--- src/rtl/mips_pkg.sv ---
// rtl/mips_pkg.sv - shared constants and types for the MIPS pipeline memory stage
// Purpose: FSM state encoding for the memory access unit and the word-alignment mask.
// Ports: none (package).
package mips_pkg;

  // Memory access unit FSM encoding
  localparam logic [1:0] MAU_IDLE = 2'd0;
  localparam logic [1:0] MAU_BUSY = 2'd1;
  localparam logic [1:0] MAU_DONE = 2'd2;

  typedef enum logic [1:0] {
    ST_IDLE = MAU_IDLE,
    ST_BUSY = MAU_BUSY,
    ST_DONE = MAU_DONE
  } mau_state_t;

  // Byte-offset bits that must be zero for a word access
  localparam logic [1:0] MAU_ALIGN_MASK = 2'b11;

endpackage

--- src/rtl/mau_wait_counter.sv ---
// rtl/mau_wait_counter.sv - bounded wait counter for outstanding memory requests
// Purpose: counts cycles spent waiting for a memory acknowledge.
// Ports:
//   MAU_CLK  in  clock, rising edge
//   MAU_RST  in  synchronous active-high reset
//   cnt_clr  in  synchronous clear (wins over enable)
//   cnt_en   in  count enable
//   cnt_tc   out terminal count, high while the count equals TIMEOUT-1
module mau_wait_counter #(
  parameter int TIMEOUT = 16
) (
  input  logic MAU_CLK,
  input  logic MAU_RST,
  input  logic cnt_clr,
  input  logic cnt_en,
  output logic cnt_tc
);

  localparam int CW = $clog2(TIMEOUT);

  logic [CW-1:0] cnt;

  assign cnt_tc = (cnt == CW'(TIMEOUT - 1));

  // Holds at terminal count so a stray enable can never wrap back to zero
  always_ff @(posedge MAU_CLK) begin
    if (MAU_RST || cnt_clr) begin
      cnt <= '0;
    end else if (cnt_en && !cnt_tc) begin
      cnt <= cnt + CW'(1);
    end
  end

endmodule

--- src/rtl/mem_access_unit.sv ---
// rtl/mem_access_unit.sv - MIPS memory stage: load/store handshake with pipeline stall
// Purpose: issues a registered req/ack access to data memory for a load or store in
// the M stage, stalls the earlier pipeline stages until it completes, and presents
// the load result plus a bubble-gated register write to the M/WB register.
// Ports:
//   MAU_CLK, MAU_RST            clock, synchronous active-high reset
//   MAU_AluOutM, MAU_WriteDataM byte address and store data from EX/M
//   MAU_MemReadM, MAU_MemWriteM load / store in M (both high = store)
//   MAU_RegWriteM               register-write control from EX/M
//   MAU_MemRdata, MAU_MemAck    data-memory read data and one-cycle completion
//   MAU_MemReq, MAU_MemWe       registered request and write enable
//   MAU_MemAddr, MAU_MemWdata   registered word address and store data
//   MAU_ReadDataM               load result (valid in the completion cycle)
//   MAU_RegWriteOutM            MAU_RegWriteM gated off while stalled
//   MAU_StallM                  freeze PC, F/D, D/E and EX/M
//   MAU_AlignErr, MAU_BusErr    misalignment pulse, sticky timeout flag
module mem_access_unit
  import mips_pkg::*;
#(
  parameter int WIDTH   = 32,
  parameter int TIMEOUT = 16
) (
  input  logic             MAU_CLK,
  input  logic             MAU_RST,
  input  logic [WIDTH-1:0] MAU_AluOutM,
  input  logic [WIDTH-1:0] MAU_WriteDataM,
  input  logic             MAU_MemReadM,
  input  logic             MAU_MemWriteM,
  input  logic             MAU_RegWriteM,
  input  logic [WIDTH-1:0] MAU_MemRdata,
  input  logic             MAU_MemAck,
  output logic             MAU_MemReq,
  output logic             MAU_MemWe,
  output logic [WIDTH-1:0] MAU_MemAddr,
  output logic [WIDTH-1:0] MAU_MemWdata,
  output logic [WIDTH-1:0] MAU_ReadDataM,
  output logic             MAU_RegWriteOutM,
  output logic             MAU_StallM,
  output logic             MAU_AlignErr,
  output logic             MAU_BusErr
);

  mau_state_t state, state_next;

  logic             access;
  logic             misaligned;
  logic             stall;
  logic             start_req;
  logic             take_ack;
  logic             take_timeout;
  logic             take_misalign;
  logic             cnt_clr;
  logic             cnt_en;
  logic             cnt_tc;
  logic             mem_req_q;
  logic             mem_we_q;
  logic [WIDTH-1:0] mem_addr_q;
  logic [WIDTH-1:0] mem_wdata_q;
  logic [WIDTH-1:0] hold_q;
  logic             align_err_q;
  logic             bus_err_q;

  assign access     = MAU_MemReadM | MAU_MemWriteM;
  assign misaligned = |(MAU_AluOutM[1:0] & MAU_ALIGN_MASK);

  mau_wait_counter #(
    .TIMEOUT (TIMEOUT)
  ) u_wait_counter (
    .MAU_CLK (MAU_CLK),
    .MAU_RST (MAU_RST),
    .cnt_clr (cnt_clr),
    .cnt_en  (cnt_en),
    .cnt_tc  (cnt_tc)
  );

  always_ff @(posedge MAU_CLK) begin
    if (MAU_RST) begin
      state <= ST_IDLE;
    end else begin
      state <= state_next;
    end
  end

  always_comb begin
    state_next    = state;
    stall         = 1'b0;
    start_req     = 1'b0;
    take_ack      = 1'b0;
    take_timeout  = 1'b0;
    take_misalign = 1'b0;
    cnt_clr       = 1'b0;
    cnt_en        = 1'b0;
    case (state)
      ST_IDLE: begin
        if (access) begin
          stall = 1'b1;
          if (misaligned) begin
            take_misalign = 1'b1;
            state_next    = ST_DONE;
          end else begin
            start_req  = 1'b1;
            cnt_clr    = 1'b1;
            state_next = ST_BUSY;
          end
        end
      end
      ST_BUSY: begin
        stall  = 1'b1;
        cnt_en = 1'b1;
        // An ack arriving in the terminal-count cycle still completes the access
        if (MAU_MemAck) begin
          take_ack   = 1'b1;
          state_next = ST_DONE;
        end else if (cnt_tc) begin
          take_timeout = 1'b1;
          state_next   = ST_DONE;
        end
      end
      ST_DONE: begin
        state_next = ST_IDLE;
      end
      default: begin
        state_next = ST_IDLE;
      end
    endcase
    // The pipeline must never freeze while the unit is being reset
    if (MAU_RST) begin
      stall = 1'b0;
    end
  end

  always_ff @(posedge MAU_CLK) begin
    if (MAU_RST) begin
      mem_req_q   <= 1'b0;
      mem_we_q    <= 1'b0;
      mem_addr_q  <= '0;
      mem_wdata_q <= '0;
      hold_q      <= '0;
      align_err_q <= 1'b0;
      bus_err_q   <= 1'b0;
    end else begin
      align_err_q <= 1'b0;
      if (start_req) begin
        mem_req_q   <= 1'b1;
        mem_we_q    <= MAU_MemWriteM;
        mem_addr_q  <= MAU_AluOutM & ~{{(WIDTH-2){1'b0}}, MAU_ALIGN_MASK};
        mem_wdata_q <= MAU_WriteDataM;
      end
      if (take_ack) begin
        mem_req_q <= 1'b0;
        mem_we_q  <= 1'b0;
        hold_q    <= mem_we_q ? '0 : MAU_MemRdata;
      end
      if (take_timeout) begin
        mem_req_q <= 1'b0;
        mem_we_q  <= 1'b0;
        bus_err_q <= 1'b1;
        hold_q    <= '0;
      end
      if (take_misalign) begin
        align_err_q <= 1'b1;
        hold_q      <= '0;
      end
    end
  end

  assign MAU_MemReq       = mem_req_q;
  assign MAU_MemWe        = mem_we_q;
  assign MAU_MemAddr      = mem_addr_q;
  assign MAU_MemWdata     = mem_wdata_q;
  assign MAU_ReadDataM    = hold_q;
  assign MAU_StallM       = stall;
  assign MAU_RegWriteOutM = MAU_RegWriteM & ~stall;
  assign MAU_AlignErr     = align_err_q;
  assign MAU_BusErr       = bus_err_q;

endmodule
--- config.mk ---
export PLATFORM = ihp-sg13g2
export DESIGN_NAME = mem_access_unit
export DESIGN_NICKNAME = d
export VERILOG_FILES = /design/src/rtl/mips_pkg.sv /design/src/rtl/mau_wait_counter.sv /design/src/rtl/mem_access_unit.sv
export SDC_FILE = /design/constraint.sdc
export NUM_CORES = 1
export LEC_CHECK = 0
export BUFFER_PORTS_ARGS = -buffer_cell sg13g2_buf_2
export CORE_MARGIN = 22
export CORE_UTILIZATION = 50
export CTS_BUF_LIST = sg13g2_buf_16
export DETAILED_ROUTE_END_ITERATION = 16
export PLACE_DENSITY = 0.86
export SLEW_MARGIN = 20
export SYNTH_ARGS = -nofsm -noshare
export SYNTH_HDL_FRONTEND = slang
export SYNTH_SLANG_ARGS = --single-unit
--- constraint.sdc ---
create_clock -name MAU_CLK -period 1.2 [get_ports MAU_CLK]
set_input_delay 0.06 -clock MAU_CLK [delete_from_list [all_inputs] [get_ports MAU_CLK]]
set_output_delay 0.06 -clock MAU_CLK [all_outputs]
set_load 0.05 [all_outputs]
==> results of run 1 <==
==> Yosys cell counts <==
cell / n / share of area (%)
nand2b_1: 3 / 0.32
nor4_2: 1 / 0.26
o21ai_1: 3 / 0.32
nor2b_2: 2 / 0.30
tielo: 1 / 0.086
inv_1: 2 / 0.13
a21oi_1: 97 / 10
nand2_1: 158 / 14
buf_2: 11 / 1.2
tiehi: 1 / 0.086
nand3b_1: 32 / 4.8
or4_1: 2 / 0.34
nand3_1: 3 / 0.32
mux2_1: 1 / 0.22
and4_1: 3 / 0.52
nor4_1: 2 / 0.26
buf_8: 11 / 3.1
nand2_2: 1 / 0.13
dfrbpq_1: 104 / 60
nand4_1: 1 / 0.13
nor2_1: 9 / 0.77
nor2b_1: 4 / 0.43
buf_1: 16 / 1.4
and2_1: 1 / 0.11
nor3_1: 3 / 0.32
==> cell families after synthesis <==
logic type	after synthesis	share of synthesized area [%]
multiplexers	1	0.215
AO/OA/AOI/OAI	100	10.8
flip-flops	104	60.4
AND/OR/NAND/NOR	225	22.6
other	2	0.172
buffers and inverters	40	5.77
==> final timing paths <==
kind | from | end | depth (start not counted) | slack [ns]
max | state[1] | MAU_MemWdata[30] | 7 | 0.08
min | MAU_AluOutM[25] | MAU_MemAddr[25] | 3 | 0.02
max reg2reg | state[1] | MAU_MemWdata[30] | 7 | 0.08
min reg2reg | MAU_BusErr | MAU_BusErr | 2 | 0.29
==> per-layer routing <==
metal	part of all wire (%)	global-route usage, %	wire [um]	vias to the layer above
Metal2	52	22.9	10800	1921
Metal3	46	14.4	9500	71
Metal5	0	0	0	-
Metal4	1.7	0	356	0
Metal1	-	-	-	2243
==> state kept, by name, indices dropped and copies added, names as in the netlist <==
register,cells
MAU_ReadDataM,32
u_wait_counter.cnt,4
MAU_MemWe,1
MAU_MemWdata,32
MAU_MemReq,1
MAU_MemAddr,30
MAU_BusErr,1
MAU_AlignErr,1
state,2
==> stage by stage <==
| stage | instance area, sq um | std cells |
|---|---|---|
| CTS | 11800 | 823 |
| floorplan | 9180 | 576 |
| global placement | 11000 | 797 |
| detailed placement | 11000 | 798 |
| global route | 11900 | 826 |
| finish | 11900 | 826 |
==> timing repair <==
action | CTS | global route
hold buffers | 0 | 0
setup buffers | 0 | 3
gates cloned | 0 | 0
gates resized for setup | 1 | 7
setup endpoints to repair | 1 | 48
pin swaps | 0 | 2
==> area by class of cell <==
type / instances / area share (%)
sequential: 104 / 43.0
multi-input combinational: 326 / 23.9
timing repair buffer: 263 / 19.7
clock buffer: 17 / 6.50
tie: 106 / 6.49
clock inverter: 8 / 0.367
inverter: 2 / 0.0918
==> worst reg2reg max path, stage delays in order, from the launching register on <==
cell,delay [ns]
dfrbpq_1,0.22
nor4_2,0.18
nor2b_2,0.17
buf_8,0.10
buf_8,0.07
buf_2,0.10
nand2_1,0.07
a21oi_1,0.08
==> power breakdown <==
part	internal [W]	total [W]	switching (W)
registers	0.00483	0.00487	0.0000366
logic	0.000247	0.000692	0.000445
clock network	0.00206	0.00307	0.00100
==> metrics.md, run 1 <==
| Metric | Value |
|---|---|
| Status | `finished with violations` |
| Failing checks | `max-fanout violations` |
| Vias per inst | `5.13` |
| Crit path max fanout | `8` |
| Period utilization | `93.2%` |
| Synthesized area | `8430 sq um` |
| CTS Buf Count | `17` |
| Setup ws final | `0.0815 ns` |
| Dpl ws | `0.00747 ns` |
| Initial antenna violation count | `0` |
| Fillers | `757` |
| GRT Resource Usage Total | `9.07%` |
| Cell family with most CP delay | `simple AND/OR/NAND/NOR gates` |
| RSZ-0062 raised after global routing | `false` |
| Final setup vio count | `0` |
| Die ar. | `30200 sq um` |
| Max-slew violations | `0` |
| Actual slew at the worst max-slew pin | `0.174 ns` |
| Die X | `174 um` |
| Arrival time worst endpoint | `1.20 ns` |
| Antenna diodes | `0` |
| Crit end category | `flop` |
| Initial DRC count | `219` |
| Worst EP required | `1.28 ns` |
| Site Rows | `34` |
| Peak supply drop | `14.3 mV` |
| Crit Path Category | `flop to flop` |
| Crit start category | `flop` |
| Most common cell after layout, fill and taps aside | `buf_2` |
| CTS tree | `built` |
| Syn avg cell area | `17.9 sq um` |
| Port Buf Inserts | `201` |
| Reg clk slew, reported paths | `0.03 ns` |
| CTS sink count | `104` |
| Final hold violations | `0` |
| Worst hold slack | `0.0207 ns` |
| 1st-pass router iterations | `4` |
| Core Util, Final | `71.2%` |
| Slowest CP cell | `dfrbpq_1` |
| Buffers & Inverters on Critical Path | `3` |
| Antenna-violating nets left | `0` |
| Most used cell, CP | `buf_8` |
| Leakage | `380 nW` |
| Max-fanout violation count | `1` |
| Largest net degree at the start of global routing | `17` |
| Post-DP HPWL | `17300 um` |
| Most frequent cells in the layout | `buf_2, nand2_1, dfrbpq_1, tiehi, a21oi_1` |
| DR WL/cell | `25.0 um` |
| Total wire length | `20700 um` |
| Initial core utilization | `50.6%` |
| First-pass GRT wire length | `30800 um` |
| Crit path time final | `1.12 ns` |
| Post-synthesis sequential area ratio | `60.4%` |
| Hold Crit Class | `input pin to flop` |
| Share of cells above drive strength 1 | `28.3%` |
| Worst slew margin | `93.1%` |
| # Taps | `0` |
| Fmax achieved | `894 MHz` |
| Crit-path max cell delay | `0.22 ns` |
| Setup TNS | `0 ns` |
| Area grow syn2layout | `40.7%` |
| Layout Nets | `922` |
| Clock Tree Root | `buf_16` |
| Overflow after GRT | `0` |
| Synth Instances | `472` |
| Vias in the first global route | `4302` |
| Synth Warn # | `1` |
| Clock skew | `0.00361 ns` |
| Cell variety after synth | `25` |
| DRC Markers | `0` |
| FF/Latch Area | `5090 sq um` |
| I/O Pins | `204` |
| Die height | `174 um` |
| Power per Cell Area | `728 nW/um^2` |
| Worst-Skew Late Latency | `0.21 ns` |
| MaxCap Viol Count | `0` |
| Cell Chain, Critical Path | `nor4_2 -> nor2b_2 -> buf_8 -> buf_8 -> buf_2 -> nand2_1 -> a21oi_1` |
| Global placement routability congestion | `0.616` |
| Deepest clock path buffer count | `2` |
| Seq cells post-synth | `104` |
| Via count | `4235` |
| Core ar. | `16700 sq um` |
| Multi-input gate area | `2840 sq um` |
| H-tree levels | `4` |
| Total Power | `0.00863 W` |
(Power assumes the default switching activity.)
==> run 2, diff against run 1 <==
--- a/config.mk
+++ b/config.mk
@@ -10,7 +10,7 @@
 export CORE_UTILIZATION = 50
 export CTS_BUF_LIST = sg13g2_buf_16
 export DETAILED_ROUTE_END_ITERATION = 16
-export PLACE_DENSITY = 0.86
+export PLACE_DENSITY = 0.85
 export SLEW_MARGIN = 20
 export SYNTH_ARGS = -nofsm -noshare
 export SYNTH_HDL_FRONTEND = slang
==> metrics.md, run 2 (synthesis results as in run 1) <==
| Metric | Value |
|---|---|
| Overflow after GRT | `0` |
| Port Buf Inserts | `201` |
| Status | `finished with violations` |
| Setup TNS | `0 ns` |
| Worst EP required | `1.28 ns` |
| Layout Nets | `938` |
| Final setup vio count | `0` |
| Crit end category | `flop` |
| Finished Layout Cells | `842` |
| Die X | `174 um` |
| Initial antenna violation count | `0` |
| Crit path max fanout | `8` |
| Cell Chain, Critical Path | `nor4_2 -> nor2b_2 -> buf_8 -> buf_8 -> buf_4 -> nand2_1 -> a21oi_2` |
| Hold Crit Class | `input pin to flop` |
| 1st-pass router iterations | `4` |
| Period utilization | `97.5%` |
| Power per Cell Area | `712 nW/um^2` |
| Clock Tree Root | `buf_16` |
| Worst hold slack | `0.0213 ns` |
| Placed cells | `797` |
| Arrival time worst endpoint | `1.25 ns` |
| Leakage | `362 nW` |
| Total Power | `0.00868 W` |
| Largest net degree at the start of global routing | `17` |
| Die ar. | `30200 sq um` |
| Reg clk slew, reported paths | `0.03 ns` |
| DRC Markers | `0` |
| Final hold violations | `0` |
| Site Rows | `34` |
| CTS tree | `built` |
| First-pass GRT wire length | `31700 um` |
| Initial DRC count | `254` |
| Global placement routability congestion | `0.591` |
| Deepest clock path buffer count | `2` |
| Max-slew violations | `0` |
| Slowest CP cell | `dfrbpq_2` |
| Die height | `174 um` |
| Most used cell, CP | `buf_8` |
| Actual slew at the worst max-slew pin | `0.199 ns` |
| CTS sink count | `104` |
| Most frequent cells in the layout | `buf_2, nand2_1, tiehi` |
| Reg2reg path depth | `7` |
| Antenna-violating nets left | `0` |
| Hold Path Stages | `3` |
| Peak supply drop | `17.6 mV` |
| Initial core utilization | `50.6%` |
| Worst slew margin | `92.1%` |
| Most common cell after layout, fill and taps aside | `buf_2` |
| Vias in the first global route | `4429` |
| Design Area, Final | `12200 sq um` |
| Vias per inst | `5.14` |
| Crit path time final | `1.17 ns` |
| H-tree levels | `4` |
| Post-DP HPWL | `17600 um` |
| Share of cells above drive strength 1 | `30.3%` |
| CTS Buf Count | `17` |
| Total wire length | `21600 um` |
| GRT Resource Usage Total | `9.35%` |
| Failing checks | `max-fanout violations` |
| Worst-Skew Late Latency | `0.21 ns` |
| Crit start category | `flop` |
| I/O Pins | `204` |
| Area grow syn2layout | `44.6%` |
| Max-fanout violation count | `1` |
| DP Area | `11000 sq um` |
| Antenna diodes | `0` |
| Crit-path max cell delay | `0.21 ns` |
| DR WL/cell | `25.7 um` |
| RSZ-0062 raised after global routing | `true` |
| Fmax achieved | `855 MHz` |
| Via count | `4326` |
| Crit Path Category | `flop to flop` |
| Core ar. | `16700 sq um` |
| # Taps | `0` |
| MaxCap Viol Count | `0` |
| Clock skew | `0.00608 ns` |
[run 2: per-layer routing]
layer | global-route usage (%) | routed length (um)
Metal2 | 24.2 | 11900
Metal3 | 14.2 | 9150
Metal4 | 0.299 | 604
Metal5 | 0 | 0
[run 2: area by class of cell]
type | instances | area (sq um)
clock buffer | 17 | 771
clock inverter | 8 | 43.5
fill | 757 | 4460
inverter | 2 | 10.9
multi-input combinational | 326 | 2850
sequential | 104 | 5100
tie | 106 | 769
timing repair buffer | 279 | 2650
[run 2: through the flow]
stage               worst slack [ns]  util, %
finish                        0.0305     73.2
global route                 -0.0390     73.2
CTS                           0.0111     71.8
detailed placement            -0.134     66.3
global placement              0.0786     66.2
floorplan                      0.134        -
[run 2: power breakdown]
group	total (W)	internal (W)	switching, W
clock network	0.00306	0.00206	0.000998
registers	0.00487	0.00483	0.0000388
logic	0.000745	0.000286	0.000459
[run 2: path summary, 6_finish.rpt]
kind | start | to | slack [ns]
setup reg to reg | state[1] | MAU_MemWdata[25] | 0.03
hold reg to reg | MAU_ReadDataM[31] | MAU_ReadDataM[31] | 0.29
setup / recovery | state[1] | MAU_MemWdata[25] | 0.03
hold / removal | MAU_AluOutM[30] | MAU_MemAddr[30] | 0.02
[run 2: repair_timing]
action,4_1_cts,5_1_grt
gates resized for setup,6,25
endpoints found under the hold margin,3,2
setup endpoints to repair,22,75
cloned,0,0
pin swaps,2,1
setup buffers,5,10
hold buffers,3,2
[run 2: critical path: cells and delay by family (launching register included)]
kind / cells / cell delay (ns)
and+or+nand+nor: 3 / 0.46
AOI/OAI and AO/OA: 1 / 0.07
buffers and inverters: 3 / 0.30
DFF: 1 / 0.21
==> run 3, diff against run 2 <==
--- a/config.mk
+++ b/config.mk
@@ -5,12 +5,13 @@
 export SDC_FILE = /design/constraint.sdc
 export NUM_CORES = 1
 export LEC_CHECK = 0
+export ABC_AREA = 1
 export BUFFER_PORTS_ARGS = -buffer_cell sg13g2_buf_2
 export CORE_MARGIN = 22
-export CORE_UTILIZATION = 50
+export CORE_UTILIZATION = 51
 export CTS_BUF_LIST = sg13g2_buf_16
 export DETAILED_ROUTE_END_ITERATION = 16
-export PLACE_DENSITY = 0.85
+export PLACE_DENSITY = 0.84
 export SLEW_MARGIN = 20
 export SYNTH_ARGS = -nofsm -noshare
 export SYNTH_HDL_FRONTEND = slang
==> constraint.sdc (replaced) <==
create_clock -name MAU_CLK -period 1.3 [get_ports MAU_CLK]
set_input_delay 0.065 -clock MAU_CLK [delete_from_list [all_inputs] [get_ports MAU_CLK]]
set_output_delay 0.065 -clock MAU_CLK [all_outputs]
set_load 0.05 [all_outputs]
==> metrics.md, run 3 <==
| Metric | Value |
|---|---|
| 1st-pass router iterations | `4` |
| Multi-input gate area | `3530 sq um` |
| Crit end category | `flop` |
| Layout Nets | `957` |
| Psw | `0.00156 W` |
| Hold Crit Class | `input pin to flop` |
| Via count | `4178` |
| Antenna diodes | `0` |
| Crit Path Category | `flop to flop` |
| Max-fanout violation count | `1` |
| Power per Cell Area | `661 nW/um^2` |
| Leakage | `423 nW` |
| Synth cell count leaders | `nor2_1, dfrbpq_1, nor3_2, nor2_2, a21oi_1` |
| Clock skew | `0.00450 ns` |
| Sequential Power Share | `55.2%` |
| Die X | `180 um` |
| Die height | `180 um` |
| Initial DRC count | `169` |
| Worst-Skew Late Latency | `0.21 ns` |
| # Taps | `0` |
| Overflow after GRT | `0` |
| Worst EP required | `1.37 ns` |
| Area grow syn2layout | `33.5%` |
| Clock Tree Root | `buf_16` |
| Combinational share of power | `10.7%` |
| FF/Latch Area | `5090 sq um` |
| Count leader, synth | `nor2_1` |
| DR WL/cell | `24.4 um` |
| Site Rows | `35` |
| Core ar. | `17900 sq um` |
| Deepest clock path buffer count | `2` |
| Cell variety after synth | `24` |
| Setup TNS | `0 ns` |
| Largest net degree at the start of global routing | `17` |
| CTS Buf Count | `17` |
| Share of cells above drive strength 1 | `40.5%` |
| CTS Hold Bufs | `0` |
| Post-synthesis sequential area ratio | `54.3%` |
| Crit path time final | `1.15 ns` |
| Crit path max fanout | `8` |
| Arrival time worst endpoint | `1.22 ns` |
| Most common cell after layout, fill and taps aside | `buf_2` |
| DRC Markers | `0` |
| Failing checks | `max-fanout violations` |
| Initial core utilization | `52.4%` |
| Antenna-violating nets left | `0` |
| Initial antenna violation count | `0` |
| Peak supply drop | `9.22 mV` |
| Syn avg cell area | `18.3 sq um` |
| Share of the synthesized area in the top cell type | `54.3%` |
| Post-CTS Setup Repair Bufs | `0` |
| CTS sink count | `104` |
| Most frequent cells in the layout | `buf_2, nor2_1, dfrbpq_1, tiehi, nor3_2` |
| Vias per inst | `4.85` |
| Synth Instances | `511` |
| Final setup vio count | `0` |
| RSZ-0062 raised after global routing | `false` |
| Actual slew at the worst max-slew pin | `0.246 ns` |
| Crit start category | `flop` |
| Global placement routability congestion | `0.589` |
| Prevailing post-synth register cell | `dfrbpq_1` |
| Total Power | `0.00827 W` |
| Vias in the first global route | `4512` |
| Design Area, Final | `12500 sq um` |
| Finished Layout Cells | `861` |
| Area contributors post-synth | `dfrbpq_1, nor2_1, nor3_2` |
| Setup ws final | `0.153 ns` |
| Max-slew violations | `0` |
| Internal | `0.00671 W` |
| H-tree levels | `4` |
| Fillers | `843` |
| Synthesized area | `9380 sq um` |
| Area leader, netlist | `dfrbpq_1` |
| First-pass GRT wire length | `31000 um` |
| Reg clk slew, reported paths | `0.03 ns` |
| Die ar. | `32300 sq um` |
| GRT Resource Usage Total | `8.71%` |
| Port Buf Inserts | `201` |
| Fmax achieved | `872 MHz` |
| Worst slew margin | `90.2%` |
| Sw Share | `18.8%` |
| CTS tree | `built` |
| Clock network fraction of design power | `34.1%` |
| MaxCap Viol Count | `0` |
| Final hold violations | `0` |
| Period utilization | `88.2%` |
| Dpl ws | `0.144 ns` |
| Total wire length | `21000 um` |
| DP Area | `11700 sq um` |
| Seq cells post-synth | `104` |
| I/O Pins | `204` |
| Post-cts gate resize count | `0` |
| Post-DP HPWL | `17800 um` |
| Synth Warn # | `1` |
| Placed cells | `836` |
| Status | `finished with violations` |
==> run 3: critical path, stage by stage, from the launching register on <==
cell and delay (ns):
dfrbpq_1 0.23, nor2_2 0.08, nand3_1 0.07, buf_1 0.19, buf_1 0.26, nor2_2 0.08, nor3_2 0.10
==> run 3: metrics by stage <==
step	utilization, %	hold slack [ns]
3_3_place_gp	65.4	0.253
6_report	69.9	0.0428
5_1_grt	69.9	0.0184
3_5_place_dp	65.4	0.256
2_1_floorplan	-	0.185
4_1_cts	69.9	0.0250
==> run 3: final cells by class <==
| cell class | count | share of cell area [%] |
|---|---|---|
| Multi-Input combinational cell | 360 | 28.2 |
| Inverter | 7 | 0.333 |
| Tie cell | 106 | 6.14 |
| Clock buffer | 17 | 6.16 |
| Sequential cell | 104 | 40.7 |
| Clock inverter | 8 | 0.348 |
| Timing Repair Buffer | 259 | 18.1 |
==> run 3: cells by family (layout without fill, tap and decap cells) <==
kind of cell,after synthesis,in the layout,share of synthesized area (%)
AOI/OAI and AO/OA,38,38,3.68
DFF,104,104,54.3
buffers and inverters,45,291,7.88
other,2,106,0.155
and+or+nand+nor,321,321,33.8
xor gates and xnor gates,1,1,0.155
==> run 3: worst paths after layout <==
check / start / slack (ns) / cells after the start / to
setup / recovery: state[0] / 0.15 / 6 / MAU_MemWdata[6]
hold / removal: MAU_WriteDataM[20] / 0.04 / 3 / MAU_MemWdata[20]
setup reg to reg: state[0] / 0.15 / 6 / MAU_MemWdata[6]
hold reg to reg: u_wait_counter.cnt[1] / 0.29 / 2 / u_wait_counter.cnt[1]
==> run 3: power groups by stage <==
stage | logic, W | clock network, W | registers, W
after floorplan | 0.000414 | 0 | 0.00482
after global placement | 0.000857 | 0 | 0.00460
after detailed placement | 0.000879 | 0 | 0.00460
after CTS | 0.000883 | 0.00286 | 0.00457
after global routing | 0.000953 | 0.00296 | 0.00458
final | 0.000886 | 0.00282 | 0.00457
==> run 3: metal layers <==
| metal | wire [um] | GRT usage (%) | up-vias |
|---|---|---|---|
| Metal1 | - | - | 2297 |
| Metal2 | 11600 | 22.7 | 1828 |
| Metal5 | 0 | 0 | - |
| Metal3 | 9110 | 13.2 | 53 |
| Metal4 | 337 | 0.115 | 0 |
